## config.mk

```make
export PLATFORM = ihp-sg13g2
export DESIGN_NAME = if_fetch
export DESIGN_NICKNAME = d
export VERILOG_FILES = /design/src/rtl/if_fetch_pkg.sv /design/src/rtl/if_fetch_pc_sel.sv /design/src/rtl/if_fetch.sv
export SDC_FILE = /design/constraint.sdc
export NUM_CORES = 1
export LEC_CHECK = 0
export ABC_CLOCK_PERIOD_IN_PS = 1800
export BUFFER_PORTS_ARGS = -buffer_cell sg13g2_buf_4
export CAP_MARGIN = 15
export CORE_UTILIZATION = 57
export DETAILED_ROUTE_END_ITERATION = 12
export PLACE_DENSITY = 0.78
export SLEW_MARGIN = 30
export SYNTH_ARGS = -nofsm -noshare
export SYNTH_HDL_FRONTEND = slang
export SYNTH_HIERARCHICAL = 1
export SYNTH_SLANG_ARGS = --single-unit
```

## constraint.sdc

```tcl
create_clock -name clk -period 1.8 [get_ports clk]
set_input_delay 0.09 -clock clk [delete_from_list [all_inputs] [get_ports clk]]
set_output_delay 0.09 -clock clk [all_outputs]
set_load 0.005 [all_outputs]
```

## src/rtl/if_fetch_pkg.sv

```systemverilog
// Shared CPU constants: instruction encodings, bus widths and pipeline-wide values
// used by the fetch stage and its neighbours.
package if_fetch_pkg;
   localparam int CPU_ADDR_W = 30;
   localparam int CPU_DATA_W = 32;

   // addi x0, x0, 0 -- canonical no-op placed in empty pipeline slots
   localparam logic [CPU_DATA_W-1:0] ISA_NOP = 32'h0000_0013;

   localparam int PIPE_STAGES   = 5;
   localparam int BRANCH_DELAY  = 1;
endpackage

```

## src/rtl/if_fetch_pc_sel.sv

```systemverilog
// Next-PC mux: flush restart, taken branch, pending branch, then sequential increment.
// Kept standalone so a predictor can later feed it without touching the fetch FSM.
module if_pc_sel #(
   parameter int ADDR_W = 30
) (
   input  logic              flush,
   input  logic [ADDR_W-1:0] new_pc,
   input  logic              br_taken,
   input  logic [ADDR_W-1:0] br_addr,
   input  logic              br_pend,
   input  logic [ADDR_W-1:0] br_pend_addr,
   input  logic [ADDR_W-1:0] pc,
   output logic [ADDR_W-1:0] next_pc
);
   always_comb begin
      next_pc = pc + ADDR_W'(1);
      if (flush)
         next_pc = new_pc;
      else if (br_taken)
         next_pc = br_addr;
      else if (br_pend)
         next_pc = br_pend_addr;
   end
endmodule

```

## src/rtl/if_fetch.sv

```systemverilog
// Instruction-fetch stage: PC register, single-master read handshake, stall hold
// buffer, pending delayed-branch capture and the IF/ID pipeline register.
module if_fetch
   import if_fetch_pkg::*;
#(
   parameter int               ADDR_W   = CPU_ADDR_W,
   parameter int               DATA_W   = CPU_DATA_W,
   parameter logic [ADDR_W-1:0] RESET_PC = '0
) (
   input  logic              clk,
   input  logic              reset,
   input  logic              stall,
   input  logic              flush,
   input  logic [ADDR_W-1:0] new_pc,
   input  logic              br_taken,
   input  logic [ADDR_W-1:0] br_addr,
   output logic              bus_req,
   output logic [ADDR_W-1:0] bus_addr,
   input  logic              bus_rdy,
   input  logic [DATA_W-1:0] bus_rd_data,
   output logic [ADDR_W-1:0] if_pc,
   output logic [DATA_W-1:0] if_insn,
   output logic              if_en,
   output logic              busy
);
   localparam logic [0:0] ST_FETCH = 1'b0;
   localparam logic [0:0] ST_HOLD  = 1'b1;
   localparam logic [DATA_W-1:0] NOP = DATA_W'(ISA_NOP);

   logic [0:0]        state_reg;
   logic [ADDR_W-1:0] pc_reg;
   logic [ADDR_W-1:0] hold_pc_reg;
   logic [DATA_W-1:0] hold_insn_reg;
   logic              br_pend_reg;
   logic [ADDR_W-1:0] br_pend_addr_reg;
   logic [ADDR_W-1:0] if_pc_reg;
   logic [DATA_W-1:0] if_insn_reg;
   logic              if_en_reg;

   logic              br_taken_eff;
   logic [ADDR_W-1:0] pc_next;

   // A stalled ID stage did not really resolve the branch it is showing.
   assign br_taken_eff = br_taken & ~stall;

   if_pc_sel #(.ADDR_W(ADDR_W)) u_pc_sel (
      .flush        (flush),
      .new_pc       (new_pc),
      .br_taken     (br_taken_eff),
      .br_addr      (br_addr),
      .br_pend      (br_pend_reg),
      .br_pend_addr (br_pend_addr_reg),
      .pc           (pc_reg),
      .next_pc      (pc_next)
   );

   assign bus_req  = (state_reg == ST_FETCH) & ~reset;
   assign bus_addr = pc_reg;
   assign busy     = bus_req & ~bus_rdy;
   assign if_pc    = if_pc_reg;
   assign if_insn  = if_insn_reg;
   assign if_en    = if_en_reg;

   always_ff @(posedge clk) begin
      if (reset) begin
         state_reg        <= ST_FETCH;
         pc_reg           <= RESET_PC;
         br_pend_reg      <= 1'b0;
         br_pend_addr_reg <= '0;
         hold_pc_reg      <= '0;
         hold_insn_reg    <= NOP;
         if_pc_reg        <= '0;
         if_insn_reg      <= NOP;
         if_en_reg        <= 1'b0;
      end else if (flush) begin
         state_reg   <= ST_FETCH;
         pc_reg      <= pc_next;
         br_pend_reg <= 1'b0;
         if_pc_reg   <= '0;
         if_insn_reg <= NOP;
         if_en_reg   <= 1'b0;
      end else if (state_reg == ST_FETCH) begin
         if (bus_rdy) begin
            if (!stall) begin
               if_pc_reg   <= pc_reg;
               if_insn_reg <= bus_rd_data;
               if_en_reg   <= 1'b1;
               pc_reg      <= pc_next;
               br_pend_reg <= 1'b0;
            end else begin
               // Park the completed word so the stall costs no refetch.
               hold_pc_reg   <= pc_reg;
               hold_insn_reg <= bus_rd_data;
               state_reg     <= ST_HOLD;
            end
         end else if (!stall) begin
            if_insn_reg <= NOP;
            if_en_reg   <= 1'b0;
            if (br_taken_eff) begin
               br_pend_reg      <= 1'b1;
               br_pend_addr_reg <= br_addr;
            end
         end
      end else if (!stall) begin
         if_pc_reg   <= hold_pc_reg;
         if_insn_reg <= hold_insn_reg;
         if_en_reg   <= 1'b1;
         pc_reg      <= pc_next;
         br_pend_reg <= 1'b0;
         state_reg   <= ST_FETCH;
      end
   end
endmodule

```

# Word-level counts from Yosys, hierarchy flattened
# Index checks and enable logic that the tools add are counted.
[classes]
addsub = 1
eq_ne = 3
mux = 28
bitwise_logic = 8
reduce_logical = 8
[ops]
columns = ["op", "count"]
rows = [
  ["$mux W30", 11],
  ["$mux W32", 5],
  ["$add A30 B1 Y30 const B", 1],
  ["$mux W1", 12],
  ["$reduce_bool A3 Y1", 2],
  ["$not A1 Y1", 5],
  ["$reduce_and A5 Y1", 1],
  ["$ne A2 B2 Y1 const B", 2],
  ["$reduce_and A4 Y1", 1],
  ["$and A1 B1 Y1", 3],
  ["$ne A3 B1 Y1 const B", 1],
  ["$reduce_and A3 Y1", 1],
  ["$reduce_and A2 Y1", 1],
  ["$reduce_bool A2 Y1", 1],
  ["$reduce_or A2 Y1", 1],
]
[word_totals]
regBits = 187
wordCells = 57

# Depth between registers and ports, before layout
# Gate-level depths: netlist (run 1).
[logic_depth]
ltp_word = 8
depth_mapped = 13
mapped_depth_nobuf = 8

# Modules after synthesis
# Netlist (run 1), hierarchy kept.
[by_module_without_submodules]
columns = ["module", "instances", "cells_per_inst", "area_each_um2", "seq_area_each_um2"]
rows = [
  ["if_fetch", 1, 892, 16400.4, 9160.9],
  ["if_pc_sel", 1, 241, 2310.7, 0.0],
]

# Worst setup path before layout (run 1)
# OpenSTA, ideal clock, no wires.
[synth_timing]
path_type = "register -> register"
startpoint = "register pc_reg[0], in the netlist bus_addr[0]"
endpoint = "register pc_reg[24], in the netlist bus_addr[24]"
setup_ps = 118
arrival_ps = 1340
t_required_ps = 1682
slack_ps = 342
path_stages_with_launch = 8
path_cell_list = "dfrbpq_1 nand3_1 nor4_2 nand4_1 xor2_1 o21ai_1 nor2b_1 mux2_1"
[synth_via]
elab_chain_len = 8
[synth_lines]
columns = ["item", "line_no", "rtl"]
rows = [
  ["start, declared", "if_fetch.sv:31", "logic [ADDR_W-1:0] pc_reg;"],
  ["start signal, assigned", "if_fetch.sv:77", "pc_reg <= pc_next;"],
  ["start signal, assigned", "if_fetch.sv:88", "pc_reg <= pc_next;"],
  ["start signal, assigned", "if_fetch.sv:108", "pc_reg <= pc_next;"],
  ["$add A30 B1 Y30 *", "if_fetch_pc_sel.sv:16", "next_pc = pc + ADDR_W'(1);"],
  ["$mux W30 *", "if_fetch_pc_sel.sv:21", "else if (br_pend)"],
  ["$mux W30 *", "if_fetch_pc_sel.sv:19", "else if (br_taken)"],
  ["$mux W30 *", "if_fetch_pc_sel.sv:17", "if (flush)"],
  ["named net pc_next[24]", "if_fetch.sv:41", "logic [ADDR_W-1:0] pc_next;"],
  ["$mux W30", "if_fetch.sv:84, if_fetch.sv:104", ""],
  ["$mux W30", "if_fetch.sv:83", "if (bus_rdy) begin"],
  ["$mux W30", "if_fetch.sv:82", "end else if (state_reg == ST_FETCH) begin"],
  ["$mux W30 *", "if_fetch.sv:75", "end else if (flush) begin"],
]
# The timed path passes the listed nets; every way through them passes the cells marked *. The select of a mux whose other input is x is not followed.
# A chain may end at the register's enable or synchronous reset.

# Worst setup path after layout (run 1)
[layout_timing]
startpoint = "register pc_reg[5], in the netlist bus_addr[5]"
endpoint = "register pc_reg[29], in the netlist bus_addr[29]"
# The elaborated chain is that of the path after synthesis.

==> results of run 1 <==
[kinds of logic (layout without fill, tap and decap cells)]
| kind of cell | after synthesis | count (layout) | share of synthesized area (%) |
|---|---|---|---|
| AND/OR/NAND/NOR | 420 | 420 | 19.98 |
| AO/OA/AOI/OAI | 282 | 282 | 14.75 |
| flip-flops | 187 | 187 | 48.96 |
| buffers and inverters | 123 | 508 | 5.198 |
| multiplexers | 91 | 91 | 8.824 |
| XOR/XNOR | 29 | 29 | 2.250 |
| other | 1 | 187 | 0.03879 |
[repair_timing]
action	4_1_cts	5_1_grt
setup buffers	0	5
gates resized for setup	0	2
endpoints found under the hold margin	94	0
endpoints found under the setup margin	0	5
hold buffers	62	0
[placed cells by master (no fill, tap or decap), types with 16 or more instances in the layout]
master / instances
sg13g2_buf_1: 180
sg13g2_a21oi_1: 128
sg13g2_dfrbpq_1: 187
sg13g2_nand2_1: 23
sg13g2_nor2b_1: 124
sg13g2_nor2_1: 64
sg13g2_mux2_1: 91
sg13g2_nand3_1: 77
sg13g2_o21ai_1: 102
sg13g2_a221oi_1: 30
sg13g2_nor3_1: 92
sg13g2_tiehi: 187
sg13g2_buf_8: 34
sg13g2_buf_16: 16
sg13g2_xor2_1: 21
sg13g2_buf_4: 192
sg13g2_a22oi_1: 22
sg13g2_dlygate4sd3_1: 62
[stage by stage]
step	util, %	hold WS (ps)	power (mW)
after floorplan	-	199.3	6.448
after global placement	72.67	271.0	6.862
after detailed placement	72.67	275.9	6.879
after CTS	80.61	40.28	10.88
after global routing	80.79	47.26	11.20
final	80.79	57.23	10.88
[final cells by class]
class | instances | area (sq um)
sequential | 187 | 9161
multi-input combinational | 822 | 8589
fill | 1257 | 6160
timing repair buffer | 444 | 5211
clock buffer | 49 | 1504
tie | 187 | 1357
inverter | 10 | 54.43
clock inverter | 5 | 27.22
[cells in the mapped netlist (14+ instances only)]
cell             number
sg13g2_dfrbpq_1     187
sg13g2_a21oi_1      128
sg13g2_nor2b_1      124
sg13g2_o21ai_1      102
sg13g2_nor3_1        93
sg13g2_mux2_1        91
sg13g2_buf_1         89
sg13g2_nand3_1       77
sg13g2_nor2_1        64
sg13g2_a221oi_1      30
sg13g2_nand2_1       23
sg13g2_a22oi_1       22
sg13g2_xor2_1        21
sg13g2_buf_2         19
sg13g2_nand4_1       14
[path summary, 6_finish.rpt]
path / end / slack, ps / cells after the start / start
hold / removal: if_pc[16] / 60 / 4 / stall
setup reg to reg: bus_addr[29] / 110 / 9 / bus_addr[5]
hold reg to reg: if_pc[16] / 290 / 2 / if_pc[16]
setup / recovery: bus_addr[29] / 110 / 9 / bus_addr[5]
[routing by layer]
| metal | up-vias | share of wire (%) | GRT usage [%] |
|---|---|---|---|
| Metal4 | 0 | 2.0 | 0 |
| Metal2 | 4433 | 53 | 29.91 |
| Metal1 | 5141 | - | - |
| Metal5 | - | 0 | 0 |
| Metal3 | 183 | 45 | 19.12 |
[power by group through the flow]
| stage | Clock [mW] | Sequential [mW] | Combinational, mW |
|---|---|---|---|
| floorplan | 0 | 5.91 | 0.543 |
| global placement | 0 | 5.91 | 0.950 |
| detailed placement | 0 | 5.92 | 0.963 |
| CTS | 3.96 | 5.87 | 1.06 |
| global route | 4.15 | 5.88 | 1.18 |
| finish | 3.94 | 5.87 | 1.08 |
[tightest hold or removal path, delay by kind of cell]
family	cells	cell delay, ps
AO/OA/AOI/OAI	1	90
buffers and inverters	2	180
AND/OR/NAND/NOR	1	40
==> impl_metrics.json, run 1 <==
{
  "outcome": "finished with violations",
  "failing_checks": "max-fanout violations",
  "clock_latency_on_the_worst_skew_pair_ps": 380,
  "place_worst_setup_slack_ps": 122.6,
  "first_pass_grt_wire_length_microns": 67340,
  "drc": 0,
  "tritoncts": "done",
  "crit_path_max_fanout": 7,
  "cap_violations": 0,
  "netlist_instances": 1133,
  "cts-htree-levels": 5,
  "clk_transition_reported_paths_ps": 30,
  "hold_path.class": "in -> reg",
  "routedWlPerCell_microns": 24.74,
  "overflow": 0,
  "layoutNonFillerInstCount": 1704,
  "setup_ws_final_ps": 105.3,
  "placeableCoreArea_sq_um": 32060,
  "die_height_microns": 216.2,
  "metal4_wirelength_microns": 836,
  "vdd_drop_max_mv": 6.672,
  "dieArea_sq_um": 46740,
  "rows": 47,
  "dp.cells": 1583,
  "dieWidth_microns": 216.2,
  "standard_cell_with_the_maximum_stage_delay_on_the_critical_path": "sg13g2_dfrbpq_1",
  "avgSynthCellArea_sq_um": 16.52,
  "timing.final.crit_share_pct": 94.15,
  "metal3RoutedLength_microns": 18830,
  "critical_path_buf_inv_count": 2,
  "hold_viol": 0,
  "place_area_sq_um": 23300,
  "initial_antenna_violation_count": 0,
  "cp_data_arrival_time_ps": 1940,
  "viasPerCell": 5.726,
  "power_density_nw_per_um2": 420.1,
  "numCtsBuffers": 49,
  "drv_slew": 0,
  "timing.max_slew.rel_slack_pct": 83.78,
  "number_of_nets_in_the_layout": 1799,
  "cp_cell_sequence": "nand4_1 -> buf_2 -> buf_1 -> nor4_1 -> nand4_1 -> xor2_1 -> o21ai_1 -> nor2b_1 -> mux2_1",
  "power.sequential.fraction_pct": 53.9,
  "grt_setup_unrepaired": "no",
  "ys.warnings.count": 4,
  "floorplan.initialDensity_pct": 58.36,
  "vias": 9757,
  "finalWeightedCongestion": 0.5637,
  "cpLargestDelayFamily": "simple AND/OR/NAND/NOR gates",
  "p_switching_mw": 1.894,
  "ctsLongestPathBuffers": 3,
  "period_needed_ps": 1695,
  "power.share.switching_pct": 17.40,
  "worst_ep_required_time_ps": 2050,
  "clock_skew_ps": 18.68,
  "dpl.hpwl_microns": 31950,
  "p_leak_nw": 591.6,
  "n_antenna_cell": 0,
  "crit_path_launch_type": "flop",
  "final_antenna_net_count": 0,
  "area_delta_synth_final_pct": 38.44,
  "clock_sink_count": 187,
  "postLayoutCellArea_sq_um": 25900,
  "synth.top_cell.area_share_pct": 48.96,
  "seq_area_frac_synth_pct": 48.96,
  "synth_top_cells_by_area": "sg13g2_dfrbpq_1 (49%), sg13g2_mux2_1 (8.8%), sg13g2_a21oi_1 (6.2%), sg13g2_nor2b_1 (6.0%), sg13g2_o21ai_1 (4.9%)",
  "first_global_vias": 10100,
  "synth_seq_cells": 187,
  "synth_largest_area_cell": "sg13g2_dfrbpq_1",
  "port-buffer-count": 192,
  "setup_viol": 0,
  "internal_power_mw": 8.989,
  "grt_resource_usage_total_pct": 11.97,
  "setup.worst_path.class": "reg -> reg",
  "setup_tns_after_final_layout_ps": 0,
  "fmax_mhz": 590.1,
  "num_tap_cells": 0,
  "grt_start_max_net_pins": 17,
  "clock_tree.root_cell": "sg13g2_buf_8",
  "synthesis.area_sq_um": 18710,
  "crit_path_frequent_cell": "sg13g2_nand4_1",
  "fanout_violations": 1,
  "combinational_share_of_power_pct": 9.9,
  "actual_slew_at_the_worst_max_slew_pin_ps": 406.7,
  "most_used_flip_flop_cell_after_synthesis": "sg13g2_dfrbpq_1",
  "drt_first_iter_violations": 476,
  "cp_slowest_stage_delay_ps": 260,
  "netlist-cell-type-count": 29,
  "drt_pass1_iterations": 5,
  "boundaryPins": 193,
  "metal2_length_microns": 22500,
  "drive_above_1_share_pct": 15.02,
  "clockPowerShare_pct": 36.2,
  "worst_setup_path_end_kind": "flop",
  "totalWireLength_microns": 42160
}
Note: power is estimated with default switching activity, not from simulation.
==> run 2: changes to the inputs <==
--- a/config.mk
+++ b/config.mk
@@ -8,9 +8,10 @@
 export ABC_CLOCK_PERIOD_IN_PS = 1800
 export BUFFER_PORTS_ARGS = -buffer_cell sg13g2_buf_4
 export CAP_MARGIN = 15
-export CORE_UTILIZATION = 57
+export CORE_UTILIZATION = 58
+export CTS_BUF_LIST = sg13g2_buf_4
 export DETAILED_ROUTE_END_ITERATION = 12
-export PLACE_DENSITY = 0.78
+export PLACE_DENSITY = 0.8
 export SLEW_MARGIN = 30
 export SYNTH_ARGS = -nofsm -noshare
 export SYNTH_HDL_FRONTEND = slang
==> impl_metrics.json, run 2 (same netlist as run 1, synthesis figures left out) <==
{
  "outcome": "finished with violations",
  "failing_checks": "max-fanout violations",
  "boundaryPins": 193,
  "internal_power_mw": 7.327,
  "first_global_vias": 10006,
  "die_height_microns": 214.6,
  "power.share.switching_pct": 17.84,
  "timing.final.crit_share_pct": 91.61,
  "first_pass_grt_wire_length_microns": 65900,
  "n_antenna_cell": 0,
  "combinational_share_of_power_pct": 12.0,
  "timing.max_slew.rel_slack_pct": 83.72,
  "p_switching_mw": 1.591,
  "drt_pass1_iterations": 5,
  "ctsLongestPathBuffers": 3,
  "vias": 9754,
  "placeableCoreArea_sq_um": 31810,
  "grt_setup_unrepaired": "no",
  "p_leak_nw": 597.3,
  "worst_ep_required_time_ps": 2070,
  "setup_viol": 0,
  "drv_slew": 0,
  "clock_latency_on_the_worst_skew_pair_ps": 400,
  "fmax_mhz": 606.4,
  "cap_violations": 0,
  "floorplan.initialDensity_pct": 58.83,
  "actual_slew_at_the_worst_max_slew_pin_ps": 408.3,
  "final_antenna_net_count": 0,
  "number_of_nets_in_the_layout": 1786,
  "routedWlPerCell_microns": 24.72,
  "clk_transition_reported_paths_ps": 50,
  "crit_path_max_fanout": 7,
  "clock_sink_count": 187,
  "clock_tree.root_cell": "sg13g2_buf_4",
  "overflow": 0,
  "dieWidth_microns": 214.6,
  "mostFrequentLayoutCells": "sg13g2_buf_4 (243), sg13g2_dfrbpq_1 (187), sg13g2_tiehi (187)",
  "drc": 0,
  "totalWireLength_microns": 41800,
  "finalWeightedCongestion": 0.5700,
  "cts-htree-levels": 5,
  "fanout_violations": 1,
  "fill_cells": 1316,
  "worst_setup_path_end_kind": "flop",
  "rows": 47,
  "post-cts-setup-buffer-count": 0,
  "initial_antenna_violation_count": 0,
  "drive_above_1_share_pct": 15.55,
  "crit_path_launch_type": "flop",
  "power.sequential.fraction_pct": 65.6,
  "period_needed_ps": 1649,
  "tritoncts": "done",
  "hold_viol": 0,
  "dpl.hpwl_microns": 31790,
  "setup_tns_after_final_layout_ps": 0,
  "port-buffer-count": 192,
  "dieArea_sq_um": 46060,
  "power_density_nw_per_um2": 356.2,
  "clockPowerShare_pct": 22.4,
  "grt_start_max_net_pins": 17,
  "cp_data_arrival_time_ps": 1920,
  "mostFrequentLayoutCell": "sg13g2_buf_4",
  "clock_skew_ps": 16.57,
  "vdd_drop_max_mv": 7.485,
  "postLayoutCoreUtil_pct": 78.72,
  "grt_resource_usage_total_pct": 12.12,
  "hold_path.class": "in -> reg",
  "drt_first_iter_violations": 533,
  "numCtsBuffers": 49,
  "num_tap_cells": 0,
  "setup.worst_path.class": "reg -> reg",
  "viasPerCell": 5.768,
  "area_delta_synth_final_pct": 33.82
}
-- run 2: power by group through the flow --
stage,Combinational [mW],Clock [mW],Sequential [mW]
final,1.07,2.00,5.85
after global routing,1.17,2.20,5.86
after CTS,1.05,2.02,5.85
after detailed placement,0.959,0,5.92
after global placement,0.948,0,5.92
after floorplan,0.543,0,5.91
-- run 2: path summary, 6_finish.rpt --
path,startpoint,endpoint,slack [ps],cells past startpoint
setup / recovery,bus_addr[5],bus_addr[15],150,7
hold / removal,reset,hold_pc_reg[2],40,3
setup reg to reg,bus_addr[5],bus_addr[15],150,7
hold reg to reg,if_pc[29],if_pc[29],300,2
-- run 2: area by class of cell --
type,instances,area (sq um),share of cell area (%)
Clock buffer,49,711.2,2.840
Clock inverter,5,27.22,0.1087
Inverter,10,54.43,0.2174
Multi-Input combinational cell,822,8589,34.30
Sequential cell,187,9161,36.58
Tie cell,187,1357,5.420
Timing Repair Buffer,431,5140,20.53
-- run 2: critical path, stage by stage, from the launching register on --
cell             delay [ps]
sg13g2_dfrbpq_1         270
sg13g2_nand4_1          370
sg13g2_nor3_2           260
sg13g2_nand4_1          180
sg13g2_xor2_1           130
sg13g2_o21ai_1          100
sg13g2_nor2b_1          130
sg13g2_mux2_1           100
-- run 2: stage by stage --
stage	hold slack [ps]	std cells	cell area, sq um	setup slack, ps	total power [mW]
after global routing	16.74	1691	25040	14.34	9.221
after floorplan	199.3	1319	20060	342.2	6.448
after global placement	269.6	1575	23270	190.9	6.865
after detailed placement	274.4	1575	23270	125.9	6.882
final	39.15	1691	25040	151.0	8.919
after CTS	29.80	1691	25020	97.30	8.916
-- run 2: repair_timing --
| action | 4_1_cts | 5_1_grt |
|---|---|---|
| setup endpoints to repair | 0 | 5 |
| resized for setup | 0 | 3 |
| hold buffers | 62 | 0 |
| endpoints found under the hold margin | 94 | 0 |
-- run 2: metal layers --
metal | routed length, microns | up-vias | global-route usage, % | part of all wire, %
Metal4 | 1385 | 0 | 0.1827 | 3.3
Metal3 | 18460 | 243 | 19.00 | 44
Metal5 | 0 | - | 0 | 0
Metal1 | - | 5100 | - | -
Metal2 | 21960 | 4411 | 30.43 | 53
